[config.mk]
export PLATFORM = asap7
export DESIGN_NAME = mem_arbiter
export DESIGN_NICKNAME = d
export VERILOG_FILES = /design/src/rtl/mem_arbiter.sv
export SDC_FILE = /design/constraint.sdc
export NUM_CORES = 1
export LEC_CHECK = 0
export BUFFER_PORTS_ARGS = -buffer_cell BUFx3_ASAP7_75t_R
export CAP_MARGIN = 20
export CORE_MARGIN = 3
export CORE_UTILIZATION = 39
export CORNER = TC
export CTS_CLUSTER_SIZE = 16
export DETAILED_ROUTE_END_ITERATION = 10
export PLACE_DENSITY = 0.66
export RECOVER_POWER = 25
export SLEW_MARGIN = 20
export SYNTH_ARGS = -nofsm -noshare
export SYNTH_HDL_FRONTEND = slang
export SYNTH_SLANG_ARGS = --single-unit
[constraint.sdc]
# times in ps, capacitances in fF
create_clock -name CLK -period 319 [get_ports CLK]
set_clock_uncertainty 10 [all_clocks]
set_input_delay 15.95 -clock CLK [delete_from_list [all_inputs] [get_ports CLK]]
set_output_delay 15.95 -clock CLK [all_outputs]
set_load 2 [all_outputs]
[src/rtl/mem_arbiter.sv]
// -----------------------------------------------------------------------------
// mem_arbiter
//
// Shares the single-port synchronous MEMOIRE block between the 6502 CPU core
// (default bus owner) and a byte-wide loader/debug port. The loader gets a
// single-byte transaction when the CPU is idle, or after the CPU has kept the
// bus busy for STARVE_LIMIT cycles while a loader request was pending. While
// the loader owns the bus the CPU is stalled through CPU_RDY.
//
// Each loader transaction walks CPU_OWN -> LDR_ACCESS -> LDR_DONE -> CPU_OWN:
// the CPU always gets at least one cycle between loader transactions.
//
// Parameters:
//   ADDR_W        address width of CPU, loader and memory ports
//   DATA_W        data width
//   STARVE_LIMIT  CPU-busy cycles a pending loader request may wait
//                 (0 = preempt the CPU immediately)
//
// Ports:
//   CLK, RESET          clock, synchronous active-high reset
//   CPU_*               CPU core side; CPU_RDY = 0 stalls the core
//   LDR_*               loader side; REQ is a level, WE/ADDR/WDATA sampled at
//                       grant, ACK is a one-cycle completion pulse, RDATA holds
//                       the last loader read result
//   MEM_*               MEMOIRE side; MEM_RDATA valid the cycle after MEM_READ
//   GRANT_LDR           high while the loader owns the bus
//
// Optional feature (macro MEM_ARB_STATS_EN):
//   Adds LDR_XFER_COUNT, a saturating 16-bit count of completed loader
//   transactions, cleared by RESET. Arbitration timing is unaffected.
// -----------------------------------------------------------------------------
module mem_arbiter #(
    parameter int ADDR_W       = 16,
    parameter int DATA_W       = 8,
    parameter int STARVE_LIMIT = 4
) (
    input  logic              CLK,
    input  logic              RESET,
    // CPU core
    input  logic              CPU_READ,
    input  logic              CPU_WRITE,
    input  logic [ADDR_W-1:0] CPU_ADDR,
    input  logic [DATA_W-1:0] CPU_WDATA,
    output logic [DATA_W-1:0] CPU_RDATA,
    output logic              CPU_RDY,
    // Loader / debug port
    input  logic              LDR_REQ,
    input  logic              LDR_WE,
    input  logic [ADDR_W-1:0] LDR_ADDR,
    input  logic [DATA_W-1:0] LDR_WDATA,
    output logic              LDR_ACK,
    output logic [DATA_W-1:0] LDR_RDATA,
    // MEMOIRE
    output logic              MEM_READ,
    output logic              MEM_WRITE,
    output logic [ADDR_W-1:0] MEM_ADDR,
    output logic [DATA_W-1:0] MEM_WDATA,
    input  logic [DATA_W-1:0] MEM_RDATA,
    // Status
    output logic              GRANT_LDR
`ifdef MEM_ARB_STATS_EN
    ,
    output logic [15:0]       LDR_XFER_COUNT
`endif
);

    typedef enum logic [1:0] {
        CPU_OWN    = 2'd0,
        LDR_ACCESS = 2'd1,
        LDR_DONE   = 2'd2
    } state_t;

    // Counter must be able to hold STARVE_LIMIT itself; one bit minimum.
    localparam int               CNT_W   = (STARVE_LIMIT > 0) ? $clog2(STARVE_LIMIT + 1) : 1;
    localparam logic [CNT_W-1:0] CNT_MAX = CNT_W'(STARVE_LIMIT);

    state_t            state;
    logic [CNT_W-1:0]  starve_cnt;
    logic              ldr_we_q;
    logic [ADDR_W-1:0] ldr_addr_q;
    logic [DATA_W-1:0] ldr_wdata_q;

    logic cpu_busy;
    logic grant;

    assign cpu_busy = CPU_READ | CPU_WRITE;

    // The CPU access in the grant cycle still goes through; the loader takes
    // over from the following cycle.
    assign grant = (state == CPU_OWN) && LDR_REQ &&
                   (!cpu_busy || (starve_cnt == CNT_MAX));

    // -------------------------------------------------------------------------
    // Arbitration FSM, starvation counter and loader-side registers
    // -------------------------------------------------------------------------
    // NOTE: all state here uses non-blocking assignments so every register
    // samples the pre-edge values, independent of statement order.
    always_ff @(posedge CLK) begin
        if (RESET) begin
            state       <= CPU_OWN;
            starve_cnt  <= '0;
            ldr_we_q    <= 1'b0;
            ldr_addr_q  <= '0;
            ldr_wdata_q <= '0;
            LDR_ACK     <= 1'b0;
            LDR_RDATA   <= '0;
        end else begin
            LDR_ACK <= 1'b0;
            case (state)
                CPU_OWN: begin
                    if (grant) begin
                        ldr_we_q    <= LDR_WE;
                        ldr_addr_q  <= LDR_ADDR;
                        ldr_wdata_q <= LDR_WDATA;
                        starve_cnt  <= '0;
                        state       <= LDR_ACCESS;
                    end else if (!LDR_REQ) begin
                        starve_cnt <= '0;
                    end else if (cpu_busy && (starve_cnt < CNT_MAX)) begin
                        starve_cnt <= starve_cnt + 1'b1;
                    end
                end
                LDR_ACCESS: begin
                    state <= LDR_DONE;
                end
                LDR_DONE: begin
                    // Read data from the LDR_ACCESS cycle is on MEM_RDATA now;
                    // capturing here makes it visible together with LDR_ACK.
                    if (!ldr_we_q) begin
                        LDR_RDATA <= MEM_RDATA;
                    end
                    LDR_ACK <= 1'b1;
                    state   <= CPU_OWN;
                end
                default: begin
                    state <= CPU_OWN;
                end
            endcase
        end
    end

    // -------------------------------------------------------------------------
    // Memory-side multiplexing
    // -------------------------------------------------------------------------
    // NOTE: every output gets a default before the case so no path through
    // this block leaves a value unassigned (which would infer a latch).
    always_comb begin
        MEM_READ  = 1'b0;
        MEM_WRITE = 1'b0;
        MEM_ADDR  = CPU_ADDR;
        MEM_WDATA = CPU_WDATA;
        CPU_RDY   = 1'b0;
        case (state)
            CPU_OWN: begin
                MEM_READ  = CPU_READ;
                MEM_WRITE = CPU_WRITE;
                CPU_RDY   = 1'b1;
            end
            LDR_ACCESS: begin
                MEM_ADDR  = ldr_addr_q;
                MEM_WDATA = ldr_wdata_q;
                MEM_WRITE = ldr_we_q;
                MEM_READ  = !ldr_we_q;
            end
            LDR_DONE: begin
                MEM_ADDR  = ldr_addr_q;
                MEM_WDATA = ldr_wdata_q;
            end
            default: begin
            end
        endcase
        // A reset landing mid-transaction must not let a write reach memory.
        if (RESET) begin
            MEM_READ  = 1'b0;
            MEM_WRITE = 1'b0;
            CPU_RDY   = 1'b0;
        end
    end

    assign CPU_RDATA = MEM_RDATA;
    assign GRANT_LDR = (state == LDR_ACCESS) || (state == LDR_DONE);

`ifdef MEM_ARB_STATS_EN
    // Counts on the edge that raises LDR_ACK, so it moves with the pulse.
    always_ff @(posedge CLK) begin
        if (RESET) begin
            LDR_XFER_COUNT <= '0;
        end else if ((state == LDR_DONE) && (LDR_XFER_COUNT != 16'hFFFF)) begin
            LDR_XFER_COUNT <= LDR_XFER_COUNT + 16'd1;
        end
    end
`endif

endmodule

==> results of run 1 <==
[synthesized netlist by cell type, drive strengths merged, types with 4 or more instances]
| master | n |
|---|---|
| INV | 42 |
| DFFHQN | 39 |
| AND3 | 29 |
| BUF | 29 |
| AOI221 | 25 |
| NOR2 | 25 |
| AO21 | 24 |
| OA211 | 10 |
| OR4 | 8 |
| NAND2 | 4 |
| OA21 | 4 |
[flip-flops by register name, summed over array words and instances (netlist names)]
name	flops
ldr_wdata_q	8
starve_cnt	3
LDR_ACK	1
ldr_addr_q	16
LDR_RDATA	8
ldr_we_q	1
state	2
[per-layer routing]
metal  GRT usage, %  routed length, µm
M6                0                  0
M2             8.72                317
M3             8.53                381
M7                0                  0
M5             4.11                142
M4             4.03                140
[power breakdown]
part           switching [mW]  internal [mW]
clock                  0.0530         0.0325
sequential            0.00543          0.153
combinational          0.0403         0.0507
[per-stage QoR]
| step | setup WS (ps) | total power [mW] | hold WS [ps] | util (%) | cells |
|---|---|---|---|---|---|
| after floorplan | 98.8 | 0.213 | 28.0 | - | 253 |
| after global placement | 49.7 | 0.245 | 51.6 | 52.8 | 397 |
| after detailed placement | 44.3 | 0.245 | 52.2 | 52.8 | 397 |
| after CTS | 15.5 | 0.338 | 5.49 | 59.4 | 464 |
| after global routing | 4.14 | 0.346 | 7.59 | 59.1 | 464 |
| final | 15.7 | 0.335 | 7.10 | 59.1 | 464 |
[cells by family after synthesis]
| family | synth area share (%) |
|---|---|
| DFF | 34.9 |
| and+or+nand+nor | 20.8 |
| buffers and inverters | 14.0 |
| xor gates and xnor gates | 0.536 |
| AOI/OAI and AO/OA | 29.7 |
[what timing repair did]
item / 4_1_cts / 5_1_grt
endpoints found under the hold margin: 34 / 0
resized for setup: 2 / 0
setup buffers: 4 / 0
setup endpoints to repair: 25 / 0
hold buffers: 55 / 0
[area by class of cell]
type	instances	area [µm²]	area share [%]
multi-input cells	143	16.7	36.0
repair buffers	168	13.8	29.8
flip-flops and latches	39	11.4	24.6
well taps	64	1.87	4.03
inverters	42	1.85	3.99
clock buffers	6	0.569	1.23
clock inverters	2	0.175	0.377
[critical path, delay by kind of cell (launching register included)]
family	cells	cell delay, ps
XOR/XNOR	1	27
buffers and inverters	2	57
AO/OA/AOI/OAI	1	25
flip-flops	1	69
AND/OR/NAND/NOR	1	22
[how the worst min path moves through the flow]
stage	startpoint	endpoint
floorplan	RESET	ldr_addr_q[10]
detailed placement	LDR_ADDR[10]	ldr_addr_q[10]
global placement	LDR_WDATA[6]	ldr_wdata_q[6]
CTS	RESET	state[0]
global route	LDR_WE	ldr_we_q
finish	RESET	ldr_addr_q[13]
==> run summary, run 1 <==
Die extent in x -> 15.1 µm
Number of synthesized register bits -> 39
Row count -> 32
ANT cells -> 0
MaxCap Viol Count -> 0
DP Area -> 41.4 µm²
First-pass GRT wire length -> 1.47 mm
Initial DRT Pass Iterations -> 4
Mapped Cells -> 253
Synth cell types -> 27
Most frequent cells in the layout -> 93 x BUFx3, 77 x BUFx2, 41 x INVx1, 37 x DFFHQNx1, 28 x AND3x1
Grt total ovfl -> 0
Reg2reg end -> ldr_addr_q[9]
Sequential fraction of the synthesis area -> 34.9%
Synthesized cell area -> 32.6 µm²
Period utilisation layout -> 95.1%
Status -> completed
Final setup fails -> 0
Synth area leaders -> DFFHQNx1 35%, AOI221x1 16%, AND3x1 7.5%
Die area -> 229 µm²
Starting Density -> 41.6%
Ports -> 107
CTS root buf -> BUFx2
Clock tree buffer depth -> 2
Area Growth Syn to Fin -> 42.1%
Reg2reg start -> state[0]
Final hold viol count -> 0
Endpoint type of the worst setup path -> output pin
DRT antenna net count -> 0
Worst rel slew slack -> 59.2%
Net total in the final layout -> 461
Hold path depth -> 3
Vias -> 2,750
Largest net degree at the start of global routing -> 48
Commonest non-fill, non-tap cell in the layout -> BUFx3
Post-synth top area share -> 34.9%
Vias/cell -> 5.93
Power per cell area -> 7220 mW/mm²
Fmax -> 3.30 GHz
GPL Wtd Cong -> 0.499
Worst r2r path cells -> 6
Share of layout cells above drive strength 1 -> 50.0%
Post-synth top area cell -> DFFHQNx1
Max FO, Critical Path -> 47
Setup crit start -> state[0]
Number of remaining DRC errors -> 0
Initial DRC Count -> 51
DPL Wire Length -> 751 µm
Setup tns final -> 0 ps
CP required -> 293 ps
LEAKAGE -> 40.5 nW
Min Tclk post-route -> 303 ps
Worst path cell trace -> XNOR2x1 > BUFx6f > NOR2x1 > AO21x1 > BUFx3
Clock slew at reported path FFs -> 41 ps
Worst-skew pair later-pin latency -> 56 ps
Worst EP arrival -> 277 ps
Post-Route WL -> 981 µm
Ys async rst share -> 0%
Die Ht -> 15.1 µm
Final Slew Violations -> 0
Mean area per synthesized cell -> 0.129 µm²
Filler cells -> 460
Design area -> 46.3 µm²
RSZ-0062 raised after global routing -> no
Total clock sinks -> 39
Yosys warns -> 1
Worst Hold Class -> input port to flip-flop
Vias in the first global route -> 2,796
DR WL/cell -> 2.11 µm
CTS tree -> done
Setup CP Type -> flip-flop to output pin
GRT Total Usage -> 5.07%
Flop2flop setup slack -> 22 ps
CTS H-tree depth -> 2
Main synth FF type -> DFFHQNx1
Synth Net Count -> 315
Total CTS buffers -> 5
IO buf count -> 106
Worst-Margin Slew -> 131 ps
Core ar. -> 78.4 µm²
Crit path to -> MEM_ADDR[13]
CP max stage delay -> 69 ps
Slowest cell on the critical path -> DFFHQNx2
Maximum VDD drop -> 0.00203 V
CP Launch Type -> flip-flop
Note: power is estimated with default switching activity, not from simulation.
==> run 2, diff against run 1 <==
==> constraint.sdc (replaced) <==
# times in ps, capacitances in fF
create_clock -name CLK -period 320 [get_ports CLK]
set_clock_uncertainty 10 [all_clocks]
set_input_delay 16 -clock CLK [delete_from_list [all_inputs] [get_ports CLK]]
set_output_delay 16 -clock CLK [all_outputs]
set_load 2 [all_outputs]
==> run 2 against run 1 <==
Against the previous run:
- largest power group unchanged
- flip-flop and latch count unchanged
- total power is 5.9% lower
- non-clock buffer count shrank 2
- die area did not move
- clock power shrank 22%
- setup slack got worse by 1.2 ps
- cell count fell by 0.65%
- sequential share of layout area up 0.27 points
==> run summary, run 2 (synthesis results as in run 1) <==
Status -> completed
Worst-skew pair later-pin latency -> 54 ps
Vias in the first global route -> 2,801
Die Ht -> 15.1 µm
Worst rel slew slack -> 58.4%
GPL Wtd Cong -> 0.497
First-pass GRT wire length -> 1.48 mm
Total clock sinks -> 39
Die area -> 229 µm²
Power per cell area -> 6870 mW/mm²
Final WS setup -> 14.6 ps
Final setup fails -> 0
Area Growth Syn to Fin -> 40.6%
Worst path cell trace -> BUFx2 > BUFx2 > NAND3x1 > AO211x2 > AOI221x1 > BUFx2
Setup tns final -> 0 ps
Initial DRC Count -> 52
CP top delay family -> compound AO/OA/AOI/OAI gates
Maximum VDD drop -> 0.00198 V
Flop2flop setup slack -> 15 ps
Worst Hold Class -> input port to flip-flop
Max FO, Critical Path -> 26
MaxCap Viol Count -> 0
CP required -> 365 ps
Most flops, register -> ldr_addr_q
Worst r2r path cells -> 6
Filler cells -> 479
Cell depth of the worst setup path -> 6
Final Slew Violations -> 0
Ports -> 107
IO buf count -> 106
Setup CP Type -> flip-flop to flip-flop
Final hold viol count -> 0
Hold path depth -> 3
Post-Route WL -> 981 µm
Period utilisation layout -> 95.4%
Fmax -> 3.27 GHz
Share of layout cells above drive strength 1 -> 49.6%
Largest net degree at the start of global routing -> 48
CTS root buf -> BUFx2
Vias -> 2,806
Number of remaining DRC errors -> 0
DRT antenna net count -> 0
CTS H-tree depth -> 2
Regs by FF count -> ldr_addr_q: 16 flops, LDR_RDATA: 8 flops, ldr_wdata_q: 8 flops
ANT cells -> 0
Worst EP arrival -> 350 ps
Grt total ovfl -> 0
DR WL/cell -> 2.13 µm
GRT Total Usage -> 5.05%
RSZ-0062 raised after global routing -> no
Initial DRT Pass Iterations -> 2
Most frequent cells in the layout -> 90 x BUFx3, 80 x BUFx2, 41 x INVx1, 37 x DFFHQNx1, 28 x AND3x1
CP Launch Type -> flip-flop
DPL Wire Length -> 751 µm
CTS tree -> done
Fin cells -> 461
Setup crit start -> state[0]
Total CTS buffers -> 5
Commonest non-fill, non-tap cell in the layout -> BUFx3
Max reg flops -> 16
Reg2reg start -> state[0]
LEAKAGE -> 39.5 nW
CP max stage delay -> 76 ps
Net total in the final layout -> 459
Slowest cell on the critical path -> AO211x2
Row count -> 32
WP buf/inv -> 3
Cell repeated most along the worst path -> BUFx2
Placed cells -> 397
Clock slew at reported path FFs -> 36 ps
Endpoint type of the worst setup path -> flip-flop
Starting Density -> 41.6%
Worst-Margin Slew -> 133 ps
Min Tclk post-route -> 305 ps
Clock tree buffer depth -> 2
Die extent in x -> 15.1 µm
Hold path start -> MEM_RDATA[7]
Utilization after layout -> 58.5%
Place WS -> 43.9 ps
Core ar. -> 78.4 µm²
Vias/cell -> 6.09
[run 2: cell type report]
type / count / area (µm²) / share of cell area (%)
clock buffers: 6 / 0.437 / 0.954
clock inverters: 1 / 0.0729 / 0.159
inverters: 42 / 1.85 / 4.04
multi-input cells: 143 / 16.7 / 36.3
flip-flops and latches: 39 / 11.4 / 24.9
well taps: 64 / 1.87 / 4.07
repair buffers: 166 / 13.6 / 29.6
[run 2: tightest hold or removal path: stages]
cell,delay [ps]
BUFx3,13
OR4x1,14
OA211x2,22
[run 2: metrics by stage]
| step | total power [mW] | hold WS [ps] | area, µm² |
|---|---|---|---|
| 6_report | 0.315 | 1.56 | 45.9 |
| 5_1_grt | 0.325 | 0.793 | 45.9 |
| 4_1_cts | 0.318 | 0.470 | 46.1 |
| 3_5_place_dp | 0.245 | 52.5 | 41.4 |
| 3_3_place_gp | 0.244 | 51.7 | 41.4 |
| 2_1_floorplan | 0.212 | 28.1 | 32.6 |
[run 2: power by group]
group	internal [mW]	switching, mW	total (mW)
registers	0.152	0.00534	0.158
clock network	0.0203	0.0465	0.0668
logic	0.0501	0.0401	0.0903
total	0.223	0.0919	0.315
[run 2: path summary, 6_finish.rpt]
kind / to
setup reg to reg: ldr_addr_q[9]
setup / recovery: ldr_addr_q[9]
hold / removal: LDR_RDATA[7]
hold reg to reg: ldr_addr_q[13]
[run 2: layer usage]
layer  wire length [µm]  track usage [%]  share of wire, %
M4                  148             4.03                15
M2                  314             8.83                32
M7                    0                0                 0
M5                  135             3.94                14
M6                    0                0                 0
M3                  383             8.46                39
[run 2: timing repair]
item / 4_1_cts / 5_1_grt
gates resized for setup: 2 / 0
endpoints found under the hold margin: 33 / 0
hold buffers: 54 / 0
endpoints found under the setup margin: 24 / 0
setup buffers: 3 / 0
